**src/rtl/lif_pkg.sv**
```systemverilog
// -----------------------------------------------------------------------------
// lif_pkg
// Shared types and constants for the leaky integrate-and-fire neuron array.
//   - state_e       : sequencer states (IDLE / RUN / DONE)
//   - RESET_*       : encodings of the reset_mode input
//   - SEG_LUT       : 7-segment patterns for digits 0..9, bit 0 = a .. bit 6 = g
//   - seg_decode()  : digit to segment pattern; codes above 9 give a blank digit
// -----------------------------------------------------------------------------
package lif_pkg;

    typedef enum logic [1:0] {
        IDLE = 2'd0,
        RUN  = 2'd1,
        DONE = 2'd2
    } state_e;

    localparam logic RESET_SUBTRACT = 1'b0;
    localparam logic RESET_ZERO     = 1'b1;

    localparam logic [6:0] SEG_LUT [0:9] = '{
        7'b0111111, 7'b0000110, 7'b1011011, 7'b1001111, 7'b1100110,
        7'b1101101, 7'b1111101, 7'b0000111, 7'b1111111, 7'b1101111
    };

    function automatic logic [6:0] seg_decode(input logic [3:0] digit);
        logic [6:0] seg;
        seg = 7'b0000000;
        if (digit <= 4'd9) begin
            seg = SEG_LUT[digit];
        end
        return seg;
    endfunction

endpackage

```
**src/rtl/lif_neuron_array_update.sv**
```systemverilog
// -----------------------------------------------------------------------------
// lif_update
// Purely combinational single-neuron LIF update.
//   u_i     : stored membrane potential U
//   i_i     : input current I
//   r_i     : refractory counter
//   thr_i   : firing threshold
//   mode_i  : RESET_SUBTRACT / RESET_ZERO
//   u_o     : next membrane potential U'
//   r_o     : next refractory counter
//   spike_o : neuron fires in this timestep
// -----------------------------------------------------------------------------
module lif_update
    import lif_pkg::*;
#(
    parameter int WIDTH         = 8,
    parameter int BETA_SHIFT    = 2,
    parameter int REFRACT_STEPS = 2,
    parameter int RW            = 2
) (
    input  logic [WIDTH-1:0] u_i,
    input  logic [WIDTH-1:0] i_i,
    input  logic [RW-1:0]    r_i,
    input  logic [WIDTH-1:0] thr_i,
    input  logic             mode_i,
    output logic [WIDTH-1:0] u_o,
    output logic [RW-1:0]    r_o,
    output logic             spike_o
);

    logic [WIDTH-1:0] decayed;
    logic [WIDTH:0]   sum_wide;
    logic [WIDTH-1:0] sum_sat;

    // beta*U with beta = 1 - 2^-BETA_SHIFT, floor rounding
    assign decayed  = u_i - (u_i >> BETA_SHIFT);
    assign sum_wide = {1'b0, decayed} + {1'b0, i_i};
    // Clamp on carry-out so a large current never wraps the membrane to a small value
    assign sum_sat  = sum_wide[WIDTH] ? {WIDTH{1'b1}} : sum_wide[WIDTH-1:0];

    always_comb begin
        u_o     = sum_sat;
        r_o     = '0;
        spike_o = 1'b0;
        if (r_i != '0) begin
            // Refractory: leak only, input current is discarded
            u_o = decayed;
            r_o = r_i - 1'b1;
        end else if (sum_sat > thr_i) begin
            spike_o = 1'b1;
            r_o     = RW'(REFRACT_STEPS);
            u_o     = (mode_i == RESET_ZERO) ? '0 : (sum_sat - thr_i);
        end
    end

endmodule

```
**src/rtl/lif_neuron_array.sv**
```systemverilog
// -----------------------------------------------------------------------------
// lif_neuron_array
// Time-multiplexed array of NUM_NEURONS leaky integrate-and-fire neurons. One
// shared lif_update datapath visits neuron 0..N-1, one per cycle, per step.
//   clk, rst    : clock (rising edge), synchronous active-high reset
//   step_valid  : request one timestep
//   step_ready  : step can be accepted (IDLE)
//   current     : per-neuron input current, neuron i at [i*WIDTH +: WIDTH]
//   threshold   : firing threshold
//   reset_mode  : 0 = subtract threshold on fire, 1 = reset to zero
//   spikes      : spike vector of the last completed step
//   step_done   : one-cycle pulse when spikes is updated
//   mem_sel     : neuron selected for readback
//   mem_out     : membrane potential of mem_sel (0 when out of range)
//   segments    : only with LIF_SEG_DISPLAY_EN defined; 7-segment digit a..g
//                 showing neuron-0 spike count modulo 10
//
// Handshake: a step is accepted on a rising edge where step_valid && step_ready;
// current/threshold/reset_mode are captured on that edge. step_ready stays low
// until the step finishes, and step_valid is ignored while it is low.
// -----------------------------------------------------------------------------
module lif_neuron_array
    import lif_pkg::*;
#(
    parameter int NUM_NEURONS   = 4,
    parameter int WIDTH         = 8,
    parameter int BETA_SHIFT    = 2,
    parameter int REFRACT_STEPS = 2,
    localparam int IW = (NUM_NEURONS > 1) ? $clog2(NUM_NEURONS) : 1
) (
    input  logic                         clk,
    input  logic                         rst,
    input  logic                         step_valid,
    output logic                         step_ready,
    input  logic [NUM_NEURONS*WIDTH-1:0] current,
    input  logic [WIDTH-1:0]             threshold,
    input  logic                         reset_mode,
    output logic [NUM_NEURONS-1:0]       spikes,
    output logic                         step_done,
    input  logic [IW-1:0]                mem_sel,
    output logic [WIDTH-1:0]             mem_out
`ifdef LIF_SEG_DISPLAY_EN
    ,
    output logic [6:0]                   segments
`endif
);

    localparam int RW = (REFRACT_STEPS > 0) ? $clog2(REFRACT_STEPS + 1) : 1;
    localparam logic [IW-1:0] LAST_IDX = IW'(NUM_NEURONS - 1);
    localparam logic [IW:0]   NUM_VAL  = (IW + 1)'(NUM_NEURONS);

    state_e state_q, state_d;

    logic [IW-1:0]          idx_q;
    logic [WIDTH-1:0]       cur_q  [NUM_NEURONS];
    logic [WIDTH-1:0]       thr_q;
    logic                   mode_q;
    logic [WIDTH-1:0]       mem_q  [NUM_NEURONS];
    logic [RW-1:0]          ref_q  [NUM_NEURONS];
    logic [NUM_NEURONS-1:0] acc_q, acc_d;
    logic [NUM_NEURONS-1:0] spikes_q;

    logic [WIDTH-1:0]       u_next;
    logic [RW-1:0]          r_next;
    logic                   spike_w;
    logic                   last_idx;

    assign last_idx = (idx_q == LAST_IDX);

    // ---------------- FSM: state register ----------------
    always_ff @(posedge clk) begin
        if (rst) begin
            state_q <= IDLE;
        end else begin
            state_q <= state_d;
        end
    end

    // ---------------- FSM: next state ----------------
    always_comb begin
        state_d = state_q;
        case (state_q)
            IDLE:    if (step_valid) state_d = RUN;
            RUN:     if (last_idx)   state_d = DONE;
            DONE:    state_d = IDLE;
            default: state_d = IDLE;
        endcase
    end

    // ---------------- FSM: outputs ----------------
    always_comb begin
        step_ready = (state_q == IDLE);
        step_done  = (state_q == DONE);
    end

    // ---------------- shared update datapath ----------------
    lif_update #(
        .WIDTH        (WIDTH),
        .BETA_SHIFT   (BETA_SHIFT),
        .REFRACT_STEPS(REFRACT_STEPS),
        .RW           (RW)
    ) u_update (
        .u_i    (mem_q[idx_q]),
        .i_i    (cur_q[idx_q]),
        .r_i    (ref_q[idx_q]),
        .thr_i  (thr_q),
        .mode_i (mode_q),
        .u_o    (u_next),
        .r_o    (r_next),
        .spike_o(spike_w)
    );

    // Spike vector including the neuron being processed this cycle, so the
    // last neuron's result lands in spikes on the same edge that enters DONE.
    always_comb begin
        acc_d        = acc_q;
        acc_d[idx_q] = spike_w;
    end

    always_ff @(posedge clk) begin
        if (rst) begin
            idx_q    <= '0;
            thr_q    <= '0;
            mode_q   <= RESET_SUBTRACT;
            acc_q    <= '0;
            spikes_q <= '0;
            for (int n = 0; n < NUM_NEURONS; n++) begin
                cur_q[n] <= '0;
                mem_q[n] <= '0;
                ref_q[n] <= '0;
            end
        end else begin
            case (state_q)
                IDLE: begin
                    if (step_valid) begin
                        idx_q  <= '0;
                        acc_q  <= '0;
                        thr_q  <= threshold;
                        mode_q <= reset_mode;
                        for (int n = 0; n < NUM_NEURONS; n++) begin
                            cur_q[n] <= current[n*WIDTH +: WIDTH];
                        end
                    end
                end
                RUN: begin
                    mem_q[idx_q] <= u_next;
                    ref_q[idx_q] <= r_next;
                    acc_q        <= acc_d;
                    idx_q        <= idx_q + 1'b1;
                    if (last_idx) begin
                        spikes_q <= acc_d;
                    end
                end
                default: ;
            endcase
        end
    end

    assign spikes = spikes_q;

    always_comb begin
        mem_out = '0;
        if ({1'b0, mem_sel} < NUM_VAL) begin
            mem_out = mem_q[mem_sel];
        end
    end

`ifdef LIF_SEG_DISPLAY_EN
    logic [3:0] seg_cnt_q;

    // spikes already holds the finished vector during DONE
    always_ff @(posedge clk) begin
        if (rst) begin
            seg_cnt_q <= 4'd0;
        end else if ((state_q == DONE) && spikes_q[0]) begin
            seg_cnt_q <= (seg_cnt_q == 4'd9) ? 4'd0 : seg_cnt_q + 4'd1;
        end
    end

    assign segments = seg_decode(seg_cnt_q);
`endif

endmodule

```
**config.mk**
```make
export PLATFORM = asap7
export DESIGN_NAME = lif_neuron_array
export DESIGN_NICKNAME = d
export VERILOG_FILES = /design/src/rtl/lif_pkg.sv /design/src/rtl/lif_neuron_array_update.sv /design/src/rtl/lif_neuron_array.sv
export SDC_FILE = /design/constraint.sdc
export NUM_CORES = 1
export LEC_CHECK = 0
export BUFFER_PORTS_ARGS = -buffer_cell BUFx2_ASAP7_75t_R
export CAP_MARGIN = 20
export CORE_MARGIN = 2
export CORE_UTILIZATION = 55
export CORNER = TC
export CTS_CLUSTER_SIZE = 24
export DETAILED_ROUTE_END_ITERATION = 7
export GPL_TIMING_DRIVEN = 0
export PLACE_DENSITY = 0.8
export SYNTH_ARGS = -nofsm -noshare
export SYNTH_HDL_FRONTEND = slang
export SYNTH_SLANG_ARGS = --single-unit
```
**constraint.sdc**
```tcl
# times in ps, capacitances in fF
create_clock -name clk -period 1340 [get_ports clk]
set_clock_uncertainty 10 [all_clocks]
set_input_delay 268 -clock clk [delete_from_list [all_inputs] [get_ports clk]]
set_output_delay 268 -clock clk [all_outputs]
set_load 2 [all_outputs]
```
* Word-level counts from Yosys, hierarchy flattened
Memories as Yosys holds them, arrays and structs flattened. A register that Yosys moved wholly into a read port is not among the register bits.
Index checks and enable logic that the tools add are counted.
** Word-level totals
- Bits in registers :: 21
- RAM bits :: 72
- Output and inout port bits :: 14
- Word-level logic and storage cells :: 79
- Memories :: 3
** Memory list
- cur_q :: words 4, width 8, read ports 1, clocked after memory_dff 1, wr ports 4, line lif_neuron_array.sv:55 : logic [WIDTH-1:0] cur_q [NUM_NEURONS];
- mem_q :: words 4, width 8, read ports 2, clocked after memory_dff 1, wr ports 4, line lif_neuron_array.sv:58 : logic [WIDTH-1:0] mem_q [NUM_NEURONS];
- ref_q :: words 4, width 2, read ports 1, clocked after memory_dff 1, wr ports 4, line lif_neuron_array.sv:59 : logic [RW-1:0] ref_q [NUM_NEURONS];
** Cells by class
- Add/subtract/negate cells :: 5
- Magnitude comparators :: 3
- Eq/ne operators :: 5
- Mux-type cells :: 43
- Bitwise operators :: 4
- Reductions and logical operators :: 10
** Operators with widths (number)
- $mux 8 :: 9
- $mux 2 :: 14
- $mux 1 :: 14
- $add 8x8->9 :: 1
- $gt 8x8->1 :: 1
- $pmux 2 s2 :: 2
- $pmux 4 s2 :: 1
- $reduce_and 2->1 :: 4
- $reduce_or 8->1 :: 1
- $sub 8x6->8 :: 1
- $sub 8x8->8 :: 1
- $bwmux 4 :: 1
- $eq 2x2->1 const B :: 2
- $mux 4 :: 1
- $ne 2x2->1 const B :: 2
- $or 1x1->1 :: 4
- $reduce_bool 2->1 :: 2
- $lt 2x3->1 const B :: 1
- $add 2x1->2 const B :: 1
- $demux 1 s2 :: 1
- $eq 2x1->1 const B :: 1
- $ge 2x1->1 const B :: 1
- $logic_not 2->1 :: 1
- $reduce_or 2->1 :: 1
- 2 further kinds :: 2

* Depth between registers and ports, before layout
Gate-level depths: netlist of run 1.
- Depth in word-level cells :: 8
- Mapped depth :: 30
- Mapped depth without buffers :: 25

* Cells and area by module
Synthesis of run 1 repeated with hierarchy kept, for this count alone.
** Second synthesis, totals
- Cells, all modules :: 736
- Area, all modules :: 93.225 um^2
** By module, submodules not included
- lif_neuron_array :: instances 1, cells each 489, area an instance 64.925 um^2, sequential area each 27.410 um^2
- lif_update :: instances 1, cells each 247, area an instance 28.300 um^2, sequential area each 0.000 um^2

* Worst setup path before layout of run 1
Ideal clock, no wire load.
- Kind :: register to register
- From :: register with a tool-made name
- To :: memory mem_q[3][4]
- Setup time :: 20.5 ps
- Arrival :: 991.9 ps
- Data required time :: 1309.5 ps
- Slack :: 317.6 ps
- Stages on the path, launching flop included :: 30
- Cell sequence :: DFFHQNx1 > BUFx3 > BUFx3 > BUFx2 > BUFx2 > BUFx2 > NAND2x1 > OA211x2 > NOR2x1 > FAx1 > FAx1 > INVx1 > FAx1 > AND2x2 > OA211x2 > AOI211x1 > MAJx2 > BUFx4f > INVx1 > FAx1 > XOR2x2 > AND4x1 > AO211x2 > AO32x1 > AND5x1 > AOI22x1 > BUFx6f > AO21x1 > AOI221x1 > AO32x1
** RTL lines (line)
- end: declaration :: lif_neuron_array.sv:58

==> run metrics, run 1 <==
TritonCTS sink count=94; Initial Util=56.2%; CTS buffer count=9; WP data required=1386 ps; post_cts resized=0; hold depth=2; setup ws final=200 ps; Syn Area/Cell=0.125 µm²; DIE HEIGHT=17.5 µm; Slew @ Worst Pin=179 ps; RSZ-0062 raised after global routing=no; Most Crowded Layer GR=M2; Adder-Cell Fraction of Synth Area=1.83%; routed length per instance=2.31 µm; root buffer cell=BUFx4; fin crit period=1140 ps; Hold WC Path Type=reg -> reg; clock tree buffer depth=2; total wire length=2.24 mm; initial DRC count=274; io pins=60; largest net degree at the start of global routing=17; post-detail-place hpwl=1.79 mm; Finished Layout Cells=970; most common cell after layout, fill and taps aside=INVx1; post-route cell area=109 µm²; Max Slew Vio Count=0; CTS Hold Bufs=0; row cnt=49; pre-CTS WS=202 ps; critical path class=reg -> reg; aggregate global-route resource usage=8.78%; Critical Path End Type=register; WP data arrival=1186 ps; R2R depth=27; M4 Usage GRT=2.96%; simple-gate share of the synthesized area=20.0%; final net count=920; post-route antenna net violation count=0; share of post-route cells with drive strength above 1=34.5%; GR Util M3=18.2%; final period utilization=85.1%; Synth Flop Type=DFFHQNx1; Setup Fix Bufs, Post-CTS=0; H-tree levels=3; status=finished, final reports clean; total grt overflow=0; Worst-Skew Late Latency=68 ps; final hold violation count=0; core box area=177 µm²; crit path max fanout=10; die footprint=305 µm²; worst vdd ir=1.95 mV; Yosys Warn Count=1; Area Growth Syn to Fin=9.39%; routability congestion estimate=0.601; Leak Pwr=0.0910 µW; # DRC=0; Post-Syn Area=99.5 µm²; CTS tree=done; XOR/XNOR Fraction of Synth Area=2.75%; post-synthesis compound-gate area fraction=38.2%; Die X=17.5 µm; drt pass-1 iters=6; Setup crit start kind=register; number of global-route vias before repair=6,918; Setup TNS=0 ps; via/cell ratio=7.95; first-pass GRT wire length=3.50 mm; Pwr Density=4980 nW/µm²; combinational family with the most area after synthesis=compound AO/OA/AOI/OAI gates; Syn Inst Count=798; flops & latches, synth=94; final setup vio count=0; sequential share of the synthesized area=27.5%; # Max-Cap Violations=0; relative slew slack=44.2%; via count=7,715; syn_nets=851; Synth async-reset ratio=0%; Ant. Diodes=0; CTS clock-pin slew for the worst setup and hold paths=30 ps; Peak Freq=877 MHz; most frequent cells in the layout=INVx1 (115), BUFx2 (95), DFFHQNx1 (94); Cells after DPL=954; post-synthesis cell type count=49; placed cell areas=107 µm²; M2 Track Usage GR=19.4%; port bufs=58
## cell families after synthesis
| logic type | Yosys count |
|---|---|
| buffers and inverters | 167 |
| adder cells (fa/ha/maj) | 10 |
| flip-flops | 94 |
| AND/OR/NAND/NOR | 214 |
| AO/OA/AOI/OAI | 296 |
| XOR/XNOR | 17 |
## final timing paths
path / from / end / slack, ps
max reg2reg: register / mem_q[3][4] / 200
max: register / mem_q[3][4] / 200
min reg2reg: spikes[2] / spikes[2] / 52
min: spikes[2] / spikes[2] / 52
## sequential cells by signal (all words and copies together) (netlist names), named ones only
register / cells
mode_q: 1
mem_q: 32
thr_q: 8
acc_q: 3
cur_q: 32
ref_q: 8
idx_q: 2
spikes: 4
state_q: 2
## cell type report
type	instances	area [µm²]
Buffer	50	4.39
Clock buffer	12	1.44
Clock inverter	4	0.816
Fill cell	974	68.3
Inverter	117	5.16
Multi-Input combinational cell	537	62.6
Sequential cell	94	27.4
Tap cell	98	2.86
Timing Repair Buffer	58	4.23
## power by group
| group | leakage (µW) | total (µW) | switching, µW | internal, µW |
|---|---|---|---|---|
| combinational | 0.0679 | 390 | 208 | 181 |
| sequential | 0.0209 | 101 | 5.98 | 94.8 |
| clock | 0.00231 | 51.9 | 30.3 | 21.6 |
## critical path, stage by stage (launching register included)
cell and delay, ps:
DFFHQNx1 84, INVx2 26, BUFx3 36, BUFx2 37, AOI211x1 26, AO211x2 43
FAx1 95, FAx1 49, FAx1 28, INVx1 19, FAx1 37, AND2x2 35
OA211x2 32, AOI211x1 19, MAJx2 34, BUFx4f 25, INVx1 15, FAx1 126
XOR2x2 67, AND4x1 33, AO211x2 25, AO32x1 30, AND5x1 50, AOI22x1 20
BUFx6f 28, AO21x1 24, AOI221x1 33, AO32x1 33
## metal layers
metal / vias up / wire length [µm]
M5: 2 / 56
M1: 2967 / -
M2: 4151 / 804
M7: - / 0
M3: 526 / 1110
M4: 69 / 271
M6: 0 / 1
## cells in the mapped netlist, types with 13 or more instances
cell | n | area (µm²)
AND3x1 | 13 | 1.14
OR2x2 | 13 | 1.14
AO32x1 | 28 | 3.27
AO211x2 | 21 | 4.90
AND2x2 | 49 | 4.29
XNOR2x2 | 14 | 2.25
DFFHQNx1 | 94 | 27.4
AOI211x1 | 16 | 2.80
OAI21x1 | 21 | 2.45
NOR2x1 | 31 | 2.71
NAND2x1 | 54 | 4.72
OA211x2 | 36 | 4.20
INVx1 | 115 | 5.03
OA21x2 | 23 | 2.35
AO21x1 | 66 | 5.77
BUFx2 | 37 | 2.70
OR3x1 | 27 | 2.36
AO22x1 | 43 | 5.64
## stage by stage
step	util [%]	power, µW	hold WS, ps
floorplan	-	445	50.4
global placement	60.2	489	53.1
detailed placement	60.2	491	53.6
CTS	61.4	541	52.9
global route	61.4	561	53.9
finish	61.4	542	52.5
(Power assumes the default switching activity.)
==> inputs of run 2 (changes only) <==
--- a/config.mk
+++ b/config.mk
@@ -8,12 +8,14 @@
 export BUFFER_PORTS_ARGS = -buffer_cell BUFx2_ASAP7_75t_R
 export CAP_MARGIN = 20
 export CORE_MARGIN = 2
-export CORE_UTILIZATION = 55
+export CORE_UTILIZATION = 51
 export CORNER = TC
 export CTS_CLUSTER_SIZE = 24
 export DETAILED_ROUTE_END_ITERATION = 7
 export GPL_TIMING_DRIVEN = 0
-export PLACE_DENSITY = 0.8
+export PLACE_DENSITY = 0.76
 export SYNTH_ARGS = -nofsm -noshare
 export SYNTH_HDL_FRONTEND = slang
+export SYNTH_HIERARCHICAL = 1
+export SYNTH_MINIMUM_KEEP_SIZE = 0
 export SYNTH_SLANG_ARGS = --single-unit
==> constraint.sdc (replaced) <==
# times in ps, capacitances in fF
create_clock -name clk -period 1340 [get_ports clk]
set_clock_uncertainty 10 [all_clocks]
set_input_delay 134 -clock clk [delete_from_list [all_inputs] [get_ports clk]]
set_output_delay 134 -clock clk [all_outputs]
set_load 2 [all_outputs]
==> run 2 against run 1 <==
Against the previous run:
- area after synthesis down 6.3%
- final cell count down 6.5%
- core utilization decreased by 4.1 points
- clock power shrank 14%
- clock-buffer cell count is 3 lower
- critical endpoint is now mem_q[3][2]
- highest routed layer is now M5
==> run metrics, run 2 <==
Clk pwr share=12.3% (+2.7 points); Slew @ Worst Pin=119 ps (-59.8 ps); sw frac=41.4% (-3.7 points); most common cell after layout, fill and taps aside=INVx1; Ant. Diodes=0 (unchanged); Yosys Warn Count=33 (+32); sequential share of the synthesized area=29.4% (+1.9 points); Comb pwr share=61.6% (-10 points); row cnt=49 (unchanged); # DRC=0 (unchanged); top cell type's share of synthesized area=29.4% (+1.9 points); die footprint=307 µm² (+0.79%); Setup Fix Bufs, Post-CTS=0 (unchanged); dominant cells by area after synthesis=DFFHQNx1 (29%), AO21x1 (6.6%), AO22x2 (6.4%); initial DRC count=183 (-33%); crit path max fanout=10 (unchanged); final hold violation count=0 (unchanged); setup ws final=319 ps (+119 ps); final net count=857 (-6.8%); post-detail-place hpwl=1.68 mm (-6.2%); fin crit period=1021 ps (-119 ps); hold slack=44.7 ps (-7.74 ps); total grt overflow=0 (unchanged); clock tree buffer depth=2 (unchanged); post-route cell area=102 µm² (-6.3%); Synth Flop Type=DFFHQNx1; via/cell ratio=7.69 (-3.3%); Die X=17.5 µm (+0.40%); routability congestion estimate=0.572 (-4.8%); final setup vio count=0 (unchanged); Initial Util=52.4% (-3.8 points); pre-CTS WS=331 ps (+129 ps); Setup crit start kind=register; relative slew slack=62.8% (+19 points); total wire length=2.05 mm (-8.8%); DIE HEIGHT=17.5 µm (+0.40%); most frequent cells in the layout=INVx1 (99), DFFHQNx1 (94), BUFx2 (84); Crit path largest cell delay=57 ps (-69 ps); post-route antenna net violation count=0 (unchanged); Worst-Skew Late Latency=66 ps (about the same); Setup TNS=0 ps (unchanged); largest net degree at the start of global routing=17 (unchanged); most common cell in the netlist=INVx1; critical path class=reg -> reg; port bufs=58 (unchanged); syn_nets=788 (-7.4%); via count=6,976 (-9.6%); CTS buffer count=9 (unchanged); Synth area leader=DFFHQNx1; number of global-route vias before repair=6,656 (-3.8%); CTS Hold Bufs=0 (unchanged); R2R depth=29 (+7.4%); total power=363 µW (-33%); R2R Setup Slk=319 ps (+119 ps); min-delay src=acc_q[1]; Internal=213 µW (-29%); aggregate global-route resource usage=8.04% (-0.73 points); CTS tree=done; TritonCTS sink count=94 (unchanged); Area Growth Syn to Fin=9.41% (about the same); CTS clock-pin slew for the worst setup and hold paths=29 ps (about the same); Synth async-reset ratio=0% (unchanged); io pins=60 (unchanged); final period utilization=76.2% (-8.9 points); Post-Syn Area=93.2 µm² (-6.3%); Hold WC Path Type=reg -> reg; # Max-Cap Violations=0 (unchanged); status=finished, final reports clean; H-tree levels=3 (unchanged); share of post-route cells with drive strength above 1=40.4% (+5.9 points); RSZ-0062 raised after global routing=no; WP data required=1385 ps (about the same); Largest regs=cur_q (32), mem_q (32); post_cts resized=0 (unchanged); Seq pwr share=26.1% (+7.5 points); end of the worst hold path=acc_q[1]; top cells by count, synth=INVx1 (99), DFFHQNx1 (94), AO21x1 (70); R2R Path End=mem_q[3][2]; fillers=925 (-5.0%); Leak Pwr=0.0928 µW (+2.0%); root buffer cell=BUFx4; hold depth=1 (-1); CP max-delay cell=AOI21x1; Syn Area/Cell=0.127 µm² (+1.6%); first-pass GRT wire length=3.24 mm (-7.2%); flops & latches, synth=94 (unchanged); Syn Inst Count=736 (-7.8%); Peak Freq=979 MHz (+12%); routed length per instance=2.25 µm (-2.5%); Psw=150 µW (-39%); Critical Path End Type=register; Pwr Density=3560 nW/µm² (-29%); drt pass-1 iters=4 (-2); WP data arrival=1066 ps (-120 ps); Max Slew Vio Count=0 (unchanged); worst vdd ir=1.16 mV (-41%); core box area=178 µm² (+0.40%); post-synthesis cell type count=52 (+6.1%); placed cell areas=100 µm² (-5.9%)
[run 2: metal layers]
layer  GRT usage [%]  wire, µm
M7                 0         0
M6                 0         0
M5              1.78        42
M4              2.77       205
M3              17.3      1050
M2              16.9       744
[run 2: area by class of cell]
class	instances	area (µm²)	share of cell area [%]
clock inverters	6	0.773	0.758
flip-flops and latches	94	27.4	26.9
clock buffers	9	0.919	0.901
well taps	98	2.86	2.80
repair buffers	58	4.23	4.15
inverters	104	4.67	4.57
plain buffers	51	4.84	4.75
multi-input cells	487	56.3	55.2
[run 2: through the flow]
stage	std cells	util (%)
floorplan	736	-
global placement	892	56.4
detailed placement	892	56.4
CTS	907	57.3
global route	907	57.3
finish	907	57.3
[run 2: power groups by stage]
stage	Clock, µW	Sequential, µW	Combinational [µW]
global route	47.5	94.8	232
finish	44.7	94.6	223
global placement	0	98.2	218
floorplan	0	97.8	193
detailed placement	0	98.3	221
CTS	44.9	94.6	222
[run 2: worst max path at each step]
stage	endpoint	startpoint	depth (start not counted)	slack [ps]
floorplan	mem_q[3][7]	register	30	413
global placement	mem_q[3][2]	register	29	338
detailed placement	mem_q[3][2]	register	29	331
CTS	mem_q[3][2]	register	29	330
global route	mem_q[3][2]	register	29	288
finish	mem_q[3][2]	register	29	319
[run 2: cell families after synthesis]
family	Yosys count	synth area share, %
buffers and inverters	155	10.2
adders and majority gates	10	1.88
AOI/OAI and AO/OA	280	35.3
and+or+nand+nor	168	18.2
xor gates and xnor gates	29	5.02
DFF	94	29.4
[run 2: critical path, delay by kind of cell (launching register included)]
kind | cells | cell delay [ps]
compound gates | 11 | 377
buf+inv | 8 | 217
fa+ha+maj | 5 | 190
simple gates | 5 | 149
flops | 1 | 53
==> inputs of run 3 (changes only) <==
--- a/config.mk
+++ b/config.mk
@@ -5,6 +5,7 @@
 export SDC_FILE = /design/constraint.sdc
 export NUM_CORES = 1
 export LEC_CHECK = 0
+export ABC_AREA = 1
 export BUFFER_PORTS_ARGS = -buffer_cell BUFx2_ASAP7_75t_R
 export CAP_MARGIN = 20
 export CORE_MARGIN = 2
@@ -13,7 +14,7 @@
 export CTS_CLUSTER_SIZE = 24
 export DETAILED_ROUTE_END_ITERATION = 7
 export GPL_TIMING_DRIVEN = 0
-export PLACE_DENSITY = 0.76
+export PLACE_DENSITY = 0.78
 export SYNTH_ARGS = -nofsm -noshare
 export SYNTH_HDL_FRONTEND = slang
 export SYNTH_HIERARCHICAL = 1
==> constraint.sdc (replaced) <==
# times in ps, capacitances in fF
create_clock -name clk -period 850 [get_ports clk]
set_clock_uncertainty 10 [all_clocks]
set_input_delay 85 -clock clk [delete_from_list [all_inputs] [get_ports clk]]
set_output_delay 85 -clock clk [all_outputs]
set_load 2 [all_outputs]
==> run 3 against run 2 <==
Against the previous run:
- global-route usage decreased by 0.38 points
- design area increased by 27%
- core utilization increased by 0.91 points
- synthesized cell count increased by 35%
- die area increased by 19%
- worst hold slack got worse by 20 ps
- final cell count increased by 33%
- critical path depth increased by 4
- area after synthesis increased by 24%
- worst setup slack got worse by 290 ps
- sequential share of layout area decreased by 5.8 points
- routed wire length increased by 13%
==> run metrics, run 3 <==
status=finished, final reports clean; pre-CTS WS=-109 ps (-440 ps); port bufs=57 (-1.7%); Crit path largest cell delay=58 ps (about the same); number of global-route vias before repair=7,359 (+11%); Critical Path End Type=register; io pins=60 (unchanged); Hold WC Path Type=in -> reg; syn_nets=1,042 (+32%); sequential share of the synthesized area=23.6% (-5.8 points); die footprint=364 µm² (+19%); root buffer cell=BUFx4; WP data required=895 ps (-489 ps); drt pass-1 iters=4 (unchanged); CP max-delay cell=DFFHQNx1; Max Slew Vio Count=0 (unchanged); critical path class=reg -> reg; top cell type's share of synthesized area=23.6% (-5.8 points); post-detail-place hpwl=1.80 mm (+7.4%); TritonCTS sink count=94 (unchanged); flops & latches, synth=94 (unchanged); Peak Freq=1210 MHz (+24%); CTS clock-pin slew for the worst setup and hold paths=33 ps (+4 ps); initial DRC count=163 (-11%); first-pass GRT wire length=3.66 mm (+13%); Largest regs=cur_q (32), mem_q (32); most common cell after layout, fill and taps aside=NAND2x1; routed length per instance=1.92 µm (-15%); post-route antenna net violation count=0 (unchanged); final hold violation count=0 (unchanged); aggregate global-route resource usage=7.67% (-0.38 points); fin crit period=824 ps (-197 ps); final net count=1,146 (+34%); Syn Inst Count=990 (+35%); WP data arrival=870 ps (-196 ps); H-tree levels=3 (unchanged); dominant cells by area after synthesis=DFFHQNx1 (24%), NAND2x1 (16%), NAND3x1 (12%); Slew @ Worst Pin=79.9 ps (-39.1 ps); largest net degree at the start of global routing=17 (unchanged); most frequent cells in the layout=NAND2x1 (207), INVx1 (140), DFFHQNx1 (94); # DRC=0 (unchanged); Post-Syn Area=116 µm² (+24%); Setup crit start kind=register; total wire length=2.32 mm (+13%); Initial Util=52.0% (-0.37 points); Worst-Skew Late Latency=70 ps (+3 ps); Synth area leader=DFFHQNx1; final setup vio count=0 (unchanged); Top cell by count, worst path=AOI21x1; Cells after DPL=1,157 (+30%); Synth Flop Type=DFFHQNx1; via/cell ratio=6.54 (-15%); row cnt=55 (+12%); final period utilization=97.0% (+21 points); total grt overflow=0 (unchanged); placed cell areas=124 µm² (+23%); routability congestion estimate=0.573 (+0.23%); core box area=223 µm² (+25%); DIE HEIGHT=19.1 µm (+8.9%); post-route cell area=130 µm² (+27%); clock tree buffer depth=2 (unchanged); Area Growth Syn to Fin=11.9%; most common cell in the netlist=NAND2x1; # Max-Cap Violations=0 (unchanged); Syn Area/Cell=0.117 µm² (-7.5%); Yosys Warn Count=33 (unchanged); setup ws final=25.6 ps (-293 ps); Die X=19.1 µm (+8.9%); Finished Layout Cells=1,209 (+33%); Synth async-reset ratio=0% (unchanged); relative slew slack=75.0% (+12 points); share of post-route cells with drive strength above 1=26.2% (-14 points); via count=7,909 (+13%); CTS buffer count=9 (unchanged); post-synthesis cell type count=33 (-37%); Ant. Diodes=0 (unchanged); CTS tree=done; crit path max fanout=10 (unchanged); fin util=58.2% (+0.91 points); top cells by count, synth=NAND2x1 (207), INVx1 (144), DFFHQNx1 (94)
[run 3: cell count changes in the layout (fill, tap and decap cells not counted), moves of 40 or more]
cell / change
AO22x2: -41
AOI21x1: +61
BUFx3: +40
NAND2x1: +158
INVx1: +41
NOR2x1: +44
NAND3x1: +82
[run 3: layout make-up]
class                   instances  area [µm²]
plain buffers                  62        6.53
clock buffers                  11        1.24
fillers                      1168        93.1
inverters                     154        7.04
well taps                     110        3.21
multi-input cells             679        76.2
flip-flops and latches         94        27.4
repair buffers                 94        7.51
clock inverters                 5       0.685
[run 3: path summary, 6_finish.rpt]
kind | startpoint | end | slack, ps | depth (start not counted)
worst min-delay path | current[10] | cur_q[1][2] | 25 | 3
worst max-delay path | register | mem_q[1][1] | 26 | 33
worst max register to register | register | mem_q[1][1] | 26 | 33
worst min register to register | ref_q[1][0] | ref_q[1][0] | 57 | 3
[run 3: metrics by stage]
| stage | setup TNS [ps] | hold slack [ps] |
|---|---|---|
| global placement | -3674 | 56.9 |
| finish | 0 | 24.7 |
| floorplan | 0 | 55.6 |
| detailed placement | -3867 | 57.8 |
| global route | -6.32 | 19.5 |
| CTS | 0 | 23.2 |
[run 3: critical path, delay by kind of cell, from the launching register on]
kind / cells / cell delay [ps]
AO/OA/AOI/OAI: 10 / 185
XOR/XNOR: 1 / 40
adder cells (fa/ha/maj): 4 / 144
buffers and inverters: 12 / 240
flip-flops: 1 / 58
AND/OR/NAND/NOR: 6 / 120
[run 3: layer usage]
layer / part of all wire (%) / wire length, µm / GRT usage, % / vias up
M1: - / - / - / 3264
M6: 0 / 0 / 0 / 0
M3: 49 / 1130 / 15.5 / 401
M2: 40 / 921 / 17.9 / 4201
M5: 1.9 / 43 / 1.68 / 0
M7: 0 / 0 / 0.0311 / -
M4: 9.4 / 218 / 1.94 / 43
[run 3: repair_timing]
action                                  4_1_cts  5_1_grt
hold buffers                                  0        0
pin swaps                                    12       19
endpoints found under the setup margin       40       39
resized for setup                             8       25
setup buffers                                20       17
[run 3: logic make-up (layout without fill, tap and decap cells)]
family | after synthesis | count (layout) | share of synthesized area, %
and+or+nand+nor | 447 | 447 | 41.2
xor gates and xnor gates | 32 | 32 | 4.45
AOI/OAI and AO/OA | 194 | 194 | 18.9
adders and majority gates | 6 | 6 | 1.06
DFF | 94 | 94 | 23.6
buffers and inverters | 217 | 326 | 10.8
Power of run 3 is left out: the tool's default activity adds up to more than one toggle a clock period on the data nets, which glitch-free logic cannot reach.
